**src/rtl/kudu_dv_pkg.sv**
```systemverilog
// Shared kudu DV types: arbiter FSM states and requester count.
package kudu_dv_pkg;

  localparam int unsigned ARB_NREQ = 2;

  typedef enum logic [1:0] {
    ArbIdle,
    ArbHold0,
    ArbHold1
  } arb_state_e;

endpackage

```
**src/rtl/obi_arb_id_fifo.sv**
```systemverilog
// In-order FIFO of 1-bit owner IDs for granted, still-unanswered OBI transactions.
module obi_arb_id_fifo #(
  parameter int unsigned Depth = 8,
  localparam int unsigned Aw = $clog2(Depth)
) (
  input  logic        clk_wr,
  input  logic        rst_ni,
  input  logic        push,
  input  logic        pop,
  input  logic        din,
  output logic        head,
  output logic        full,
  output logic        empty,
  output logic [Aw:0] count
);

  logic [Aw:0]      wr_ptr_q, rd_ptr_q;
  logic [Depth-1:0] mem_q;

  always_ff @(posedge clk_wr or negedge rst_ni) begin
    if (!rst_ni) begin
      wr_ptr_q <= '0;
      rd_ptr_q <= '0;
      mem_q    <= '0;
    end else begin
      if (push) begin
        mem_q[wr_ptr_q[Aw-1:0]] <= din;
        wr_ptr_q                <= wr_ptr_q + (Aw + 1)'(1);
      end
      if (pop) begin
        rd_ptr_q <= rd_ptr_q + (Aw + 1)'(1);
      end
    end
  end

  // Extra pointer MSB distinguishes full from empty when the indices match.
  assign empty = (wr_ptr_q == rd_ptr_q);
  assign full  = (wr_ptr_q[Aw] != rd_ptr_q[Aw]) && (wr_ptr_q[Aw-1:0] == rd_ptr_q[Aw-1:0]);
  assign count = wr_ptr_q - rd_ptr_q;
  assign head  = mem_q[rd_ptr_q[Aw-1:0]];

endmodule

```
**src/rtl/obi_mem_arbiter.sv**
```systemverilog
// Two-master round-robin OBI arbiter sharing one memory-model slave port.
module obi_mem_arbiter
  import kudu_dv_pkg::*;
#(
  parameter int unsigned DW          = 32,
  parameter int unsigned OUTST_DEPTH = 8
) (
  input  logic          clk_wr,
  input  logic          rst_ni,
  input  logic          m0_req,
  input  logic          m1_req,
  input  logic          m0_we,
  input  logic          m1_we,
  input  logic [3:0]    m0_be,
  input  logic [3:0]    m1_be,
  input  logic [31:0]   m0_addr,
  input  logic [31:0]   m1_addr,
  input  logic [DW-1:0] m0_wdata,
  input  logic [DW-1:0] m1_wdata,
  output logic          m0_gnt,
  output logic          m1_gnt,
  output logic          m0_rvalid,
  output logic          m1_rvalid,
  output logic [DW-1:0] m0_rdata,
  output logic [DW-1:0] m1_rdata,
  output logic          m0_err,
  output logic          m1_err,
  output logic          s_req,
  output logic          s_we,
  output logic [3:0]    s_be,
  output logic [31:0]   s_addr,
  output logic [DW-1:0] s_wdata,
  input  logic          s_gnt,
  input  logic          s_rvalid,
  input  logic [DW-1:0] s_rdata,
  input  logic          s_err,
  output logic [4:0]    outst_cnt,
  output logic          protocol_err
);

  localparam int unsigned CntW = $clog2(OUTST_DEPTH) + 1;

  arb_state_e          state_q;
  logic                last_owner_q;
  logic                protocol_err_q;
  logic [ARB_NREQ-1:0] req;
  logic                sel, sel_valid;
  logic                push, pop;
  logic                fifo_head, fifo_full, fifo_empty;
  logic [CntW-1:0]     fifo_count;

  assign req = {m1_req, m0_req};

  always_comb begin
    sel       = 1'b0;
    sel_valid = 1'b0;
    unique case (state_q)
      ArbIdle: begin
        if (!fifo_full) begin
          sel_valid = |req;
          sel       = (&req) ? ~last_owner_q : req[1];
        end
      end
      // A held address phase stays on its master; only that master's request matters.
      ArbHold0: begin
        sel       = 1'b0;
        sel_valid = m0_req;
      end
      ArbHold1: begin
        sel       = 1'b1;
        sel_valid = m1_req;
      end
      default: ;
    endcase
  end

  assign s_req   = sel_valid;
  assign s_we    = s_req & (sel ? m1_we : m0_we);
  assign s_be    = s_req ? (sel ? m1_be : m0_be) : '0;
  assign s_addr  = s_req ? (sel ? m1_addr : m0_addr) : '0;
  assign s_wdata = s_req ? (sel ? m1_wdata : m0_wdata) : '0;

  assign push   = s_req & s_gnt;
  assign pop    = s_rvalid & ~fifo_empty;
  assign m0_gnt = push & ~sel;
  assign m1_gnt = push & sel;

  assign m0_rvalid = pop & ~fifo_head;
  assign m1_rvalid = pop & fifo_head;
  assign m0_rdata  = m0_rvalid ? s_rdata : '0;
  assign m1_rdata  = m1_rvalid ? s_rdata : '0;
  assign m0_err    = m0_rvalid & s_err;
  assign m1_err    = m1_rvalid & s_err;

  assign outst_cnt    = 5'(fifo_count);
  assign protocol_err = protocol_err_q;

  always_ff @(posedge clk_wr or negedge rst_ni) begin
    if (!rst_ni) begin
      state_q        <= ArbIdle;
      last_owner_q   <= 1'b1;
      protocol_err_q <= 1'b0;
    end else begin
      if (s_rvalid && fifo_empty) begin
        protocol_err_q <= 1'b1;
      end
      unique case (state_q)
        ArbIdle: begin
          if (push) begin
            last_owner_q <= sel;
          end else if (s_req) begin
            state_q <= sel ? ArbHold1 : ArbHold0;
          end
        end
        ArbHold0, ArbHold1: begin
          if (push) begin
            last_owner_q <= sel;
            state_q      <= ArbIdle;
          end else if (!s_req) begin
            // Request withdrawn before grant.
            protocol_err_q <= 1'b1;
            state_q        <= ArbIdle;
          end
        end
        default: state_q <= ArbIdle;
      endcase
    end
  end

  obi_arb_id_fifo #(
    .Depth(OUTST_DEPTH)
  ) u_id_fifo (
    .clk_wr(clk_wr),
    .rst_ni(rst_ni),
    .push  (push),
    .pop   (pop),
    .din   (sel),
    .head  (fifo_head),
    .full  (fifo_full),
    .empty (fifo_empty),
    .count (fifo_count)
  );

endmodule

```
**config.mk**
```make
export PLATFORM = ihp-sg13g2
export DESIGN_NAME = obi_mem_arbiter
export DESIGN_NICKNAME = d
export VERILOG_FILES = /design/src/rtl/kudu_dv_pkg.sv /design/src/rtl/obi_arb_id_fifo.sv /design/src/rtl/obi_mem_arbiter.sv
export SDC_FILE = /design/constraint.sdc
export NUM_CORES = 1
export LEC_CHECK = 0
export ABC_AREA = 1
export BUFFER_PORTS_ARGS = -buffer_cell sg13g2_buf_2
export CAP_MARGIN = 20
export CORE_MARGIN = 20
export CORE_UTILIZATION = 30
export DETAILED_ROUTE_END_ITERATION = 6
export GPL_ROUTABILITY_DRIVEN = 0
export PLACE_DENSITY = 0.66
export SLEW_MARGIN = 5
export SYNTH_ARGS = -nofsm -noshare
export SYNTH_HDL_FRONTEND = slang
export SYNTH_SLANG_ARGS = --single-unit
export TNS_END_PERCENT = 1
```
**constraint.sdc**
```tcl
create_clock -name clk_wr -period 1.3 [get_ports clk_wr]
set_input_delay 0.065 -clock clk_wr [delete_from_list [all_inputs] [get_ports clk_wr]]
set_output_delay 0.065 -clock clk_wr [all_outputs]
set_load 0.01 [all_outputs]
```
==> summary.txt, run 1 <==
Status
  • Status: finished, violations left
  • Failing checks: setup timing

Route
  • WL Metal3: roughly 9 mm
  • Initial drt markers: between 200 and 250
  • WL per Instance: ~25 microns
  • DR pass1 iterations: 4
  • Wire length on Metal4: roughly 360 microns
  • Post-detailed-route count of antenna-violating nets: 0
  • Vias: about 4300
  • Metal2 wire length: approximately 13 mm
  • Drt via density: about 5.0
  • WL final: 21.7 mm
  • Drc violations: 0

Clocking
  • H-tree levels: 2
  • TritonCTS clock tree: done
  • Clk sinks: 20
  • Clock transition at the registers of the reported paths: roughly 40 ps
  • Clock latency on the worst-skew pair: roughly 180 ps
  • Max Root-Sink Buffers: 2
  • CTS root buffer: buf_4
  • CTS Buf Count: 5

Placed design
  • Buffers on Ports: around 320
  • Dpl hpwl: approximately 19 mm

Synth
  • Post-synth top area cell: dfrbpq_1
  • Synth Cell Area: just over 5000 sq um
  • Yosys cell types: 23
  • Syn_nets: around 670
  • Sequential area share after synthesis: 19.3%
  • Yosys reg bits: 20
  • Synth top area share: between 10% and 20%
  • Syn. warnings: 1
  • Top cells by area, synth: dfrbpq_1 (19%), a21oi_1 (14%), o21ai_1 (13%)
  • Syn avg cell area: roughly 10 sq um
  • Gate Count Post-Synth: approximately 490

Pwr
  • VDD IR max: 17.6 mV
  • Pleak: ~0.54 uW
  • PwrDens: 974 nW/um^2

Worst setup path
  • Required @ worst endpoint: approximately 1200 ps
  • Critical path class: flop to output port
  • Startpoint Class: flop
  • CP Max Fanout: 7
  • Worst setup EP type: output port
  • Reg-to-Reg Start: u_id_fifo.wr_ptr_q[0]
  • Worst Setup SP: u_id_fifo.wr_ptr_q[0]
  • Worst Path Arrival: 1440 ps

Global routing
  • Number of global-route vias before repair: between 4000 and 5000
  • Initial antenna violation count: 0
  • First-pass GRT wire length: slightly above 30 mm
  • Congestion Overflow GR: 0
  • Tot GR Track Use: a little under a tenth
  • Largest net degree at the start of global routing: 9

Timing
  • Fin worst setup slack: -203 ps
  • Worst Skew: around 2.5 ps
  • Final min period: roughly 1500 ps
  • Final setup viols: about 140
  • Hold WS: 77.1 ps
  • Max-fanout violation count: 0
  • Worst-Margin Slew: 230 ps
  • RSZ-0062 raised after global routing: yes
  • Setup TNS: -14900 ps
  • Fin. max-slew vios: 0
  • Hold Fails Final Rpt: 0
  • Period utilisation layout: 116%
  • Rel. slew slack: about nine tenths
  • FMAX: ~670 MHz

Floorplan
  • Starting density of the core: a little under a third
  • Top Ports: 323
  • Core Area: around 16000 sq um
  • Die width: approximately 170 microns
  • Die H: roughly 170 microns
  • Tap cells: 0
  • DIE AREA: just under 30000 sq um
  • # rows: 33

Cells and area
  • Most frequent cells in the layout: buf_2 (334), inv_1 (112), o21ai_1 (75)
  • P&R area growth vs syn: 69.6%
  • Share of cells above drive strength 1: 47.2%
  • Filler cells: between 900 and 1000
  • Antenna diodes: 0
  • Final nets: 1039
  • Commonest non-fill, non-tap cell in the layout: buf_2
  • Final cell utilization of the core: 53.1%

Hold path
  • Worst hold-check path type: primary input to flop
  • Hold path startpoint: s_rvalid

Flow run
  • Max-cap viol count: 0
-- flip-flops by register name (all words and copies together) (netlist names) --
signal              flops
protocol_err            1
u_id_fifo.wr_ptr_q      4
last_owner_q            1
u_id_fifo.rd_ptr_q      4
u_id_fifo.mem_q         8
state_q                 2
-- cells by family (layout without fill, tap and decap cells) --
kind of cell	Yosys count	after routing	synth area share [%]
DFF	20	20	19.3
buffers and inverters	155	526	25.9
and+or+nand+nor	147	147	23.4
other	1	1	0.143
AOI/OAI and AO/OA	154	154	27.8
xor gates and xnor gates	12	12	3.44
-- power breakdown --
group / internal [uW] / switching (uW) / total (uW)
Sequential: 1180 / 97.8 / 1270
Clock: 141 / 128 / 269
Combinational: 3240 / 3580 / 6820
Total: 4560 / 3810 / 8360
-- per-layer routing --
metal	GRT usage [%]	share of wire (%)
Metal2	25.2	58
Metal3	14.0	40
Metal4	0.112	1.7
Metal5	0	0.069
-- through the flow --
stage | setup WS [ps] | power [uW] | cells | area [sq um]
global route | -322 | 8960 | 860 | 8590
global placement | 18.6 | 7320 | 847 | 8100
CTS | -190 | 8030 | 858 | 8380
finish | -203 | 8360 | 860 | 8590
detailed placement | -33.5 | 7400 | 847 | 8100
floorplan | 80.4 | 4910 | 489 | 5060
-- worst paths after layout --
path | cells past startpoint | endpoint | slack (ps)
max | 12 | s_wdata[18] | -200
min | 3 | protocol_err | 80
max reg2reg | 12 | u_id_fifo.wr_ptr_q[1] | 0
min reg2reg | 1 | u_id_fifo.rd_ptr_q[3] | 300
max in group asynchronous | 2 | u_id_fifo.mem_q[5] | 900
min in group asynchronous | 1 | u_id_fifo.wr_ptr_q[3] | 100
-- Yosys cell counts (all sizes together) --
library cell and number:
nand2 34, nand3 7, xnor2 8, a21o 1, buf 40, nor2b 5
nand4 17, dfrbpq 20, xor2 4, inv 115, o21ai 75, nand2b 4
nor2 80, a21oi 78, tielo 1
-- area by class of cell --
class	instances	area, sq um	share of cell area [%]
sequential	20	982	11.4
inverter	115	639	7.44
multi-input combinational	313	2820	32.9
tie	1	7.26	0.0845
timing repair buffer	406	4060	47.3
clock buffer	5	72.6	0.845
-- worst max-delay path, cell delays in order, from the launching register on --
cell and delay [ps]:
dfrbpq_2 190, xor2_1 120, nor2_2 90, nand3_1 130, nand2_2 70, nand2_2 60
nand2_2 40, nand2_2 140, buf_8 140, buf_2 80, o21ai_1 50, a21oi_2 60
buf_2 100
-- timing repair --
item | in CTS | in global routing
setup buffers | 6 | 2
hold endpoints to repair | 0 | 0
pin swaps | 3 | 9
gates resized for setup | 31 | 35
setup endpoints to repair | 142 | 154
hold buffers | 0 | 0
(Power assumes the default switching activity.)
==> run 2: changes to the inputs <==
CORE_MARGIN = 17   (was 20)
PLACE_DENSITY = unset   (was 0.66)
SYNTH_HIERARCHICAL = 1   (was unset)
clock period = 1.55 ns   (was 1.3 ns; I/O delays follow)
==> run 2 against run 1 <==
  * The run still ends with setup timing unresolved
  * Synthesized cell count grew 16%
  * First-iteration DRC count shrank 11%
  * Flip-flop and latch count unchanged
  * Via count rose by 7.5%
  * Non-clock buffer count grew 8
  * Utilization decreased by 4.1 points
  * Clock power up 38%
  * Combinational power fell by 15%
  * Global-route usage down 0.13 points
  * Critical path type unchanged
  * Largest cell class is now multi-input gates
==> summary.txt, run 2 <==
Route
  • Vias: 4614 (+7.5%)
  • Initial drt markers: 198 (-11%)
  • WL final: 22.4 mm (+3.0%)
  • DR pass1 iterations: 4 (unchanged)
  • Drc violations: 0 (unchanged)
  • Post-detailed-route count of antenna-violating nets: 0 (unchanged)
  • Drt via density: 4.90 (-1.9%)
  • WL per Instance: 23.8 microns (-6.0%)

Timing
  • Hold Fails Final Rpt: 0 (unchanged)
  • RSZ-0062 raised after global routing: yes
  • FMAX: approximately 630 MHz
  • Final setup viols: 15 (-89%)
  • Final min period: roughly 1600 ps
  • Fin worst setup slack: -29.5 ps (+173 ps)
  • Worst Skew: 1.44 ps (-1.08 ps)
  • Fin. max-slew vios: 0 (unchanged)
  • Worst-Margin Slew: 229 ps (-0.944 ps)
  • Max-fanout violation count: 0 (unchanged)
  • Rel. slew slack: 90.9% (about the same)
  • Period utilisation layout: 102%

Pwr
  • VDD IR max: 24.3 mV (+38%)
  • PnR Total Power: 7320 uW (-13%)
  • Pleak: 0.657 uW (+22%)
  • Seq pwr share: 15.4% (+0.2 points)
  • PwrDens: 782 nW/um^2 (-20%)
  • Gate power share: 79.6% (-1.9 points)
  • Switching part of the total: 46.2% (+0.65 points)
  • Pint: 3940 uW (-14%)
  • Clock share of power: 5.1% (+1.9 points)
  • Sw Pwr: 3380 uW (-11%)

Worst setup path
  • Reg2Reg Depth: 15 (+3)
  • Crit-path cells: inv_2 > nor2_2 > inv_2 > nand2_2 > nor4_2 > nor2_2 > nand2_2 > buf_2 > nor2b_2 > nor2b_2 > buf_8 > buf_16 > buf_1 > nor2_2 > nor2_1 > buf_2
  • Reg-to-Reg Start: u_id_fifo/wr_ptr_q[2]
  • Worst r2r dst: last_owner_q
  • Required @ worst endpoint: 1470 ps (+230 ps)
  • WP depth: 16 (+4)
  • Worst path bufs/invs: 7 (+4)
  • Worst setup EP type: output port
  • Critical path class: flop to output port
  • CP most frequent cell: nor2_2
  • Crit path to: s_addr[3]
  • Worst Path Arrival: 1500 ps (+60 ps)
  • R2R Setup Slk: 120 ps (+120 ps)
  • CP Max Fanout: 7 (unchanged)
  • Top Family by Delay on Critical Path: simple AND/OR/NAND/NOR gates
  • Worst Setup SP: u_id_fifo/wr_ptr_q[2]
  • Startpoint Class: flop
  • Worst-path cell with the longest stage delay: nor4_2
  • Slowest Stage Delay on Critical Path: 190 ps (about the same)

Global routing
  • First-pass GRT wire length: 32.6 mm (+6.4%)
  • Tot GR Track Use: 9.33% (-0.13 points)
  • Congestion Overflow GR: 0 (unchanged)
  • Initial antenna violation count: 0 (unchanged)
  • Number of global-route vias before repair: 4746 (+14%)
  • Largest net degree at the start of global routing: 9 (unchanged)

Clocking
  • Clock transition at the registers of the reported paths: 30 ps (about the same)
  • H-tree levels: 2 (unchanged)
  • TritonCTS clock tree: done
  • CTS Buf Count: 5 (unchanged)
  • CTS root buffer: buf_8
  • Max Root-Sink Buffers: 2 (unchanged)
  • Clk sinks: 20 (unchanged)
  • Cts hold-fix bufs: 0 (unchanged)
  • Clock latency on the worst-skew pair: 140 ps (-40 ps)

Cells and area
  • Commonest non-fill, non-tap cell in the layout: buf_2
  • Flip-flop count of the largest register after layout: 8 (unchanged)
  • P&R area growth vs syn: 57.4%
  • Top Registers: u_id_fifo/mem_q x8, u_id_fifo/rd_ptr_q x4, u_id_fifo/wr_ptr_q x4
  • Seq. cell area: 987 sq um (+0.55%)
  • Multi-input logic area: 3990 sq um (+41%)
  • Share of cells above drive strength 1: 46.0% (-1.2 points)
  • Final cell utilization of the core: 49.0% (-4.1 points)
  • Most frequent cells in the layout: buf_2 (339), nor2_1 (185), nand2_1 (86)
  • Antenna diodes: 0 (unchanged)
  • Final cell count without fillers: 942 (+9.5%)
  • Top reg by flops: u_id_fifo/mem_q
  • Filler cells: 1264 (+28%)
  • Final nets: 1121 (+7.9%)

Floorplan
  • DIE AREA: 30500 sq um (+5.8%)
  • Top Ports: 323 (unchanged)
  • Tap cells: 0 (unchanged)
  • Core Area: 19100 sq um (+18%)
  • Die H: 175 microns (+2.8%)
  • # rows: 36 (+9.1%)
  • Die width: 175 microns (+2.8%)
  • Starting density of the core: 31.2% (-0.17 points)

Synth
  • Sequential area share after synthesis: 16.5% (-2.9 points)
  • Top cells by count, synth: nor2_1 (192), nand2_1 (90), nand3b_1 (69)
  • Synth top area share: 23.5% (+4.1 points)
  • Syn. warnings: 4 (+3)
  • Yosys reg bits: 20 (unchanged)
  • Top cells by area, synth: nor2_1 (23%), dfrbpq_1 (16%), nand3b_1 (15%)
  • Yosys cell types: 28 (+22%)
  • Syn_nets: 742 (+11%)
  • Post-synth top area cell: nor2_1
  • Ys flop type: dfrbpq_1
  • Cell with the most instances after synthesis: nor2_1
  • Synth Cell Area: 5940 sq um (+17%)
  • Gate Count Post-Synth: 565 (+16%)
  • Syn avg cell area: 10.5 sq um (+1.6%)

Placed design
  • Dpl hpwl: 19.7 mm (+2.3%)
  • Buffers on Ports: 321 (unchanged)
  • Placed Cells incl. Taps: 923 (+9.0%)

Hold path
  • Worst hold-check path type: primary input to flop

Status
  • Status: finished, violations left
  • Failing checks: setup timing

Flow run
  • Max-cap viol count: 0 (unchanged)
[run 2: cell types whose count changed in the layout (fill, tap and decap cells not counted), moves of 6 or more]
cell	change
inv_1	-62
nor3_1	+7
nand4_1	-17
nor2_1	+114
buf_4	-11
nand2_1	+62
xnor2_1	-6
a21oi_1	-68
o21ai_1	-64
nand3b_1	+69
buf_1	+19
nor2_2	+26
[run 2: worst min-delay path by stage]
stage          slack [ps]  depth (start not counted)                    end                  start
3_3_place_gp          280                          1  u_id_fifo/wr_ptr_q[3]  u_id_fifo/wr_ptr_q[3]
6_report              150                          3           protocol_err               s_rvalid
5_1_grt               160                          1  u_id_fifo/rd_ptr_q[1]                 rst_ni
4_1_cts               150                          3           protocol_err               s_rvalid
3_5_place_dp          280                          1  u_id_fifo/wr_ptr_q[3]  u_id_fifo/wr_ptr_q[3]
2_1_floorplan         170                          0           last_owner_q                 rst_ni
[run 2: cell families (layout without fill, tap and decap cells)]
| family | count (synthesis) | after routing | synth area share, % |
|---|---|---|---|
| flip-flops | 20 | 20 | 16.5 |
| XOR/XNOR | 9 | 9 | 2.20 |
| other | 1 | 1 | 0.122 |
| AND/OR/NAND/NOR | 418 | 418 | 60.9 |
| AO/OA/AOI/OAI | 18 | 18 | 2.84 |
| buffers and inverters | 99 | 476 | 17.4 |
[run 2: final cells by class]
cell class | count | area share, %
inverter | 57 | 3.49
sequential | 20 | 10.6
timing repair buffer | 414 | 42.0
clock buffer | 5 | 1.26
multi-input combinational | 445 | 42.6
tie | 1 | 0.0776
[run 2: power groups by stage]
stage / clock network, uW / logic, uW / registers [uW]
6_report: 371 / 5820 / 1120
5_1_grt: 404 / 6370 / 1140
4_1_cts: 382 / 5590 / 1110
3_5_place_dp: 0 / 5390 / 1120
3_3_place_gp: 0 / 5400 / 1110
2_1_floorplan: 0 / 3390 / 1100
[run 2: per-stage QoR]
step / setup WS, ps / setup TNS (ps) / hold WS (ps) / instance area (sq um)
floorplan: 13.5 / 0 / 175 / 5940
global placement: 93.7 / 0 / 276 / 8880
detailed placement: -35.4 / -201 / 278 / 8880
CTS: -38.8 / -562 / 153 / 9160
global route: -158 / -8630 / 157 / 9350
finish: -29.5 / -184 / 153 / 9350
[run 2: worst reg2reg max path, delay by kind of cell (launching register included)]
kind / cells / stage delay (ps)
simple gates: 9 / 700
buf+inv: 6 / 460
flops: 1 / 180
[run 2: repair_timing]
action | in CTS | in global routing
resized for setup | 19 | 40
endpoints found under the hold margin | 0 | 0
setup buffers | 9 | 5
pin swaps | 7 | 16
setup endpoints to repair | 130 | 147
[run 2: layer usage]
metal | GRT usage [%] | vias to the layer above | routed length [microns]
Metal5 | 0 | - | 0
Metal4 | 0 | 0 | 289
Metal3 | 16.6 | 51 | 10900
Metal2 | 21.2 | 2077 | 11200
Metal1 | - | 2486 | -
==> run 3: changes to the inputs <==
ABC_AREA = unset   (was 1)
==> run 3 against run 2 <==
  * The run still ends with setup timing unresolved
  * Setup slack worse by 83 ps
  * Via count down 17%
  * Clock skew about the same
==> summary.txt, run 3 <==
Timing
  • Period utilisation layout: 107% (+5.4 points)
  • Hold Fails Final Rpt: 0 (unchanged)
  • Setup TNS: -6510 ps (-6330 ps)
  • Hold WS: 40.8 ps (-112 ps)
  • FMAX: 601 MHz (-5.0%)
  • Fin worst setup slack: -113 ps (-83.1 ps)
  • RSZ-0062 raised after global routing: yes
  • Final setup viols: 72 (+57)
  • Rel. slew slack: 90.5% (-0.39 points)
  • Worst-Margin Slew: 238 ps (+9.70 ps)
  • Max-fanout violation count: 0 (unchanged)
  • Fin. max-slew vios: 0 (unchanged)
  • Final min period: 1660 ps (+83.1 ps)
  • Worst Skew: 1.73 ps (+0.286 ps)

Route
  • Vias: 3845 (-17%)
  • Drt via density: 4.89 (-0.25%)
  • Post-detailed-route count of antenna-violating nets: 0 (unchanged)
  • Drc violations: 0 (unchanged)
  • Initial drt markers: 170 (-14%)
  • WL final: 20.8 mm (-6.9%)
  • DR pass1 iterations: 4 (unchanged)
  • WL per Instance: 26.5 microns (+11%)

Cells and area
  • Top Registers: u_id_fifo/mem_q x8, u_id_fifo/rd_ptr_q x4, u_id_fifo/wr_ptr_q x4
  • Share of cells above drive strength 1: 53.0% (+7.0 points)
  • P&R area growth vs syn: 67.1%
  • Top reg by flops: u_id_fifo/mem_q
  • Final nets: 966 (-14%)
  • Filler cells: 1113 (-12%)
  • Final cell count without fillers: 787 (-16%)
  • Most frequent cells in the layout: buf_2 (336), nor2b_1 (129), mux2_1 (79)
  • Antenna diodes: 0 (unchanged)
  • Flip-flop count of the largest register after layout: 8 (unchanged)
  • Commonest non-fill, non-tap cell in the layout: buf_2

Status
  • Failing checks: setup timing
  • Status: finished, violations left

Worst setup path
  • Startpoint Class: flop
  • CP Max Fanout: 8 (+1)
  • Worst setup EP type: output port
  • Required @ worst endpoint: 1470 ps (about the same)
  • Crit-path cells: nand2b_1 > nor2b_2 > nand3b_1 > nor2b_2 > nand2b_1 > a22oi_1 > buf_8 > buf_16 > buf_8 > nor2b_1 > mux2_1 > buf_2
  • Critical path class: flop to output port
  • Slowest Stage Delay on Critical Path: 190 ps (about the same)
  • Worst Path Arrival: 1590 ps (+90 ps)
  • Worst-path cell with the longest stage delay: dfrbpq_2

Clocking
  • H-tree levels: 2 (unchanged)
  • Clock transition at the registers of the reported paths: 40 ps (about the same)
  • TritonCTS clock tree: done
  • CTS Buf Count: 5 (unchanged)
  • Cts hold-fix bufs: 0 (unchanged)
  • CTS root buffer: buf_4
  • Clock latency on the worst-skew pair: 190 ps (+50 ps)
  • Clk sinks: 20 (unchanged)
  • Max Root-Sink Buffers: 2 (unchanged)

Global routing
  • Initial antenna violation count: 0 (unchanged)
  • Largest net degree at the start of global routing: 9 (unchanged)
  • Tot GR Track Use: 8.65% (-0.68 points)
  • Metal2 usage: 21.4% (+0.14 points)
  • Metal4 Usage GRT: 0.123% (+0.12 points)
  • Number of global-route vias before repair: 4127 (-13%)
  • GR Util Metal3: 13.9% (-2.6 points)
  • GR peak layer: Metal2
  • Congestion Overflow GR: 0 (unchanged)
  • First-pass GRT wire length: 29.2 mm (-10%)

Pwr
  • PwrDens: 784 nW/um^2 (+0.24%)
  • VDD IR max: 10.6 mV (-57%)
  • Pleak: 0.667 uW (+1.6%)
  • PnR Total Power: 7550 uW (+3.2%)

Placed design
  • Dpl hpwl: 17.9 mm (-9.3%)
  • Buffers on Ports: 321 (unchanged)
  • Placed Cells incl. Taps: 764 (-17%)

Synth
  • Gate Count Post-Synth: 410 (-27%)
  • Post-synth top area cell: mux2_1
  • Yosys cell types: 30 (+7.1%)
  • Yosys reg bits: 20 (unchanged)
  • Synth top area share: 24.9% (+1.4 points)
  • Ys flop type: dfrbpq_1
  • Syn_nets: 587 (-21%)
  • Top cells by count, synth: nor2b_1 (148), mux2_1 (79), and2_1 (67)
  • Syn. warnings: 4 (unchanged)
  • Sequential area share after synthesis: 17.0% (+0.51 points)
  • Cell with the most instances after synthesis: nor2b_1
  • Syn avg cell area: 14.1 sq um (+34%)
  • Top cells by area, synth: mux2_1 (25%), nor2b_1 (23%), dfrbpq_1 (17%)
  • Synth Cell Area: 5760 sq um (-3.0%)

Floorplan
  • Tap cells: 0 (unchanged)
  • DIE AREA: 29800 sq um (-2.4%)
  • Die H: 173 microns (-1.2%)
  • Top Ports: 323 (unchanged)
  • Core Area: 18800 sq um (-1.4%)
  • Die width: 173 microns (-1.2%)
  • # rows: 36 (unchanged)
  • Starting density of the core: 30.6% (-0.52 points)

Flow run
  • Max-cap viol count: 0 (unchanged)

Hold path
  • Worst hold-check path type: primary input to flop
[run 3: report_power, final]
part           total (uW)  internal, uW  switching (uW)
Sequential           1110          1020            96.0
Combinational        6210          3590            2620
Clock                 229           118             110
[run 3: layout make-up]
type | instances | area (sq um) | area share [%]
clock buffers | 5 | 72.6 | 0.754
inverters | 4 | 41.7 | 0.433
multi-input cells | 348 | 4140 | 43.0
flip-flops and latches | 20 | 983 | 10.2
tie cells | 1 | 7.26 | 0.0754
repair buffers | 409 | 4390 | 45.6
[run 3: final timing paths]
check                                      start                     to  slack, ps  cells past startpoint
max reg2reg                u_id_fifo/wr_ptr_q[1]     u_id_fifo/mem_q[3]         20                     12
max                        u_id_fifo/wr_ptr_q[1]             s_addr[22]       -110                     12
min                                        s_gnt             state_q[1]         40                      2
min in group asynchronous                 rst_ni  u_id_fifo/rd_ptr_q[1]        140                      1
max in group asynchronous                 rst_ni             state_q[0]       1100                      2
min reg2reg                u_id_fifo/wr_ptr_q[3]  u_id_fifo/wr_ptr_q[3]        300                      1
[run 3: logic make-up (layout without fill, tap and decap cells)]
logic type | after synthesis | in the layout | share of synthesized area, %
compound gates | 6 | 6 | 1.04
xor+xnor | 14 | 14 | 3.53
buf+inv | 41 | 418 | 13.0
flops | 20 | 20 | 17.0
mux | 81 | 81 | 26.2
other cells | 1 | 1 | 0.126
simple gates | 247 | 247 | 39.1
[run 3: per-stage QoR]
| step | utilization [%] | area (sq um) | setup slack (ps) |
|---|---|---|---|
| global route | 51.2 | 9630 | -244 |
| global placement | 46.2 | 8680 | 28.1 |
| floorplan | - | 5780 | -14.2 |
| finish | 51.2 | 9630 | -113 |
| detailed placement | 46.2 | 8680 | 14.9 |
| CTS | 49.5 | 9310 | -95.8 |
[run 3: worst max-delay path, delay by kind of cell (launching register included)]
| kind | cells | cell delay (ps) |
|---|---|---|
| AND/OR/NAND/NOR | 6 | 560 |
| multiplexers | 1 | 120 |
| buffers and inverters | 4 | 400 |
| AO/OA/AOI/OAI | 1 | 120 |
| flip-flops | 1 | 190 |
[run 3: timing repair]
item                                    in CTS  in global routing
setup buffers                               16                  4
gates cloned                                 0                  0
gates resized for setup                     54                 52
endpoints found under the setup margin     133                148
pin swaps                                    4                  8
[run 3: routing by layer]
metal	wire, microns	vias up
Metal1	-	2080
Metal3	9280	40
Metal5	0	-
Metal4	310	0
Metal2	11300	1725
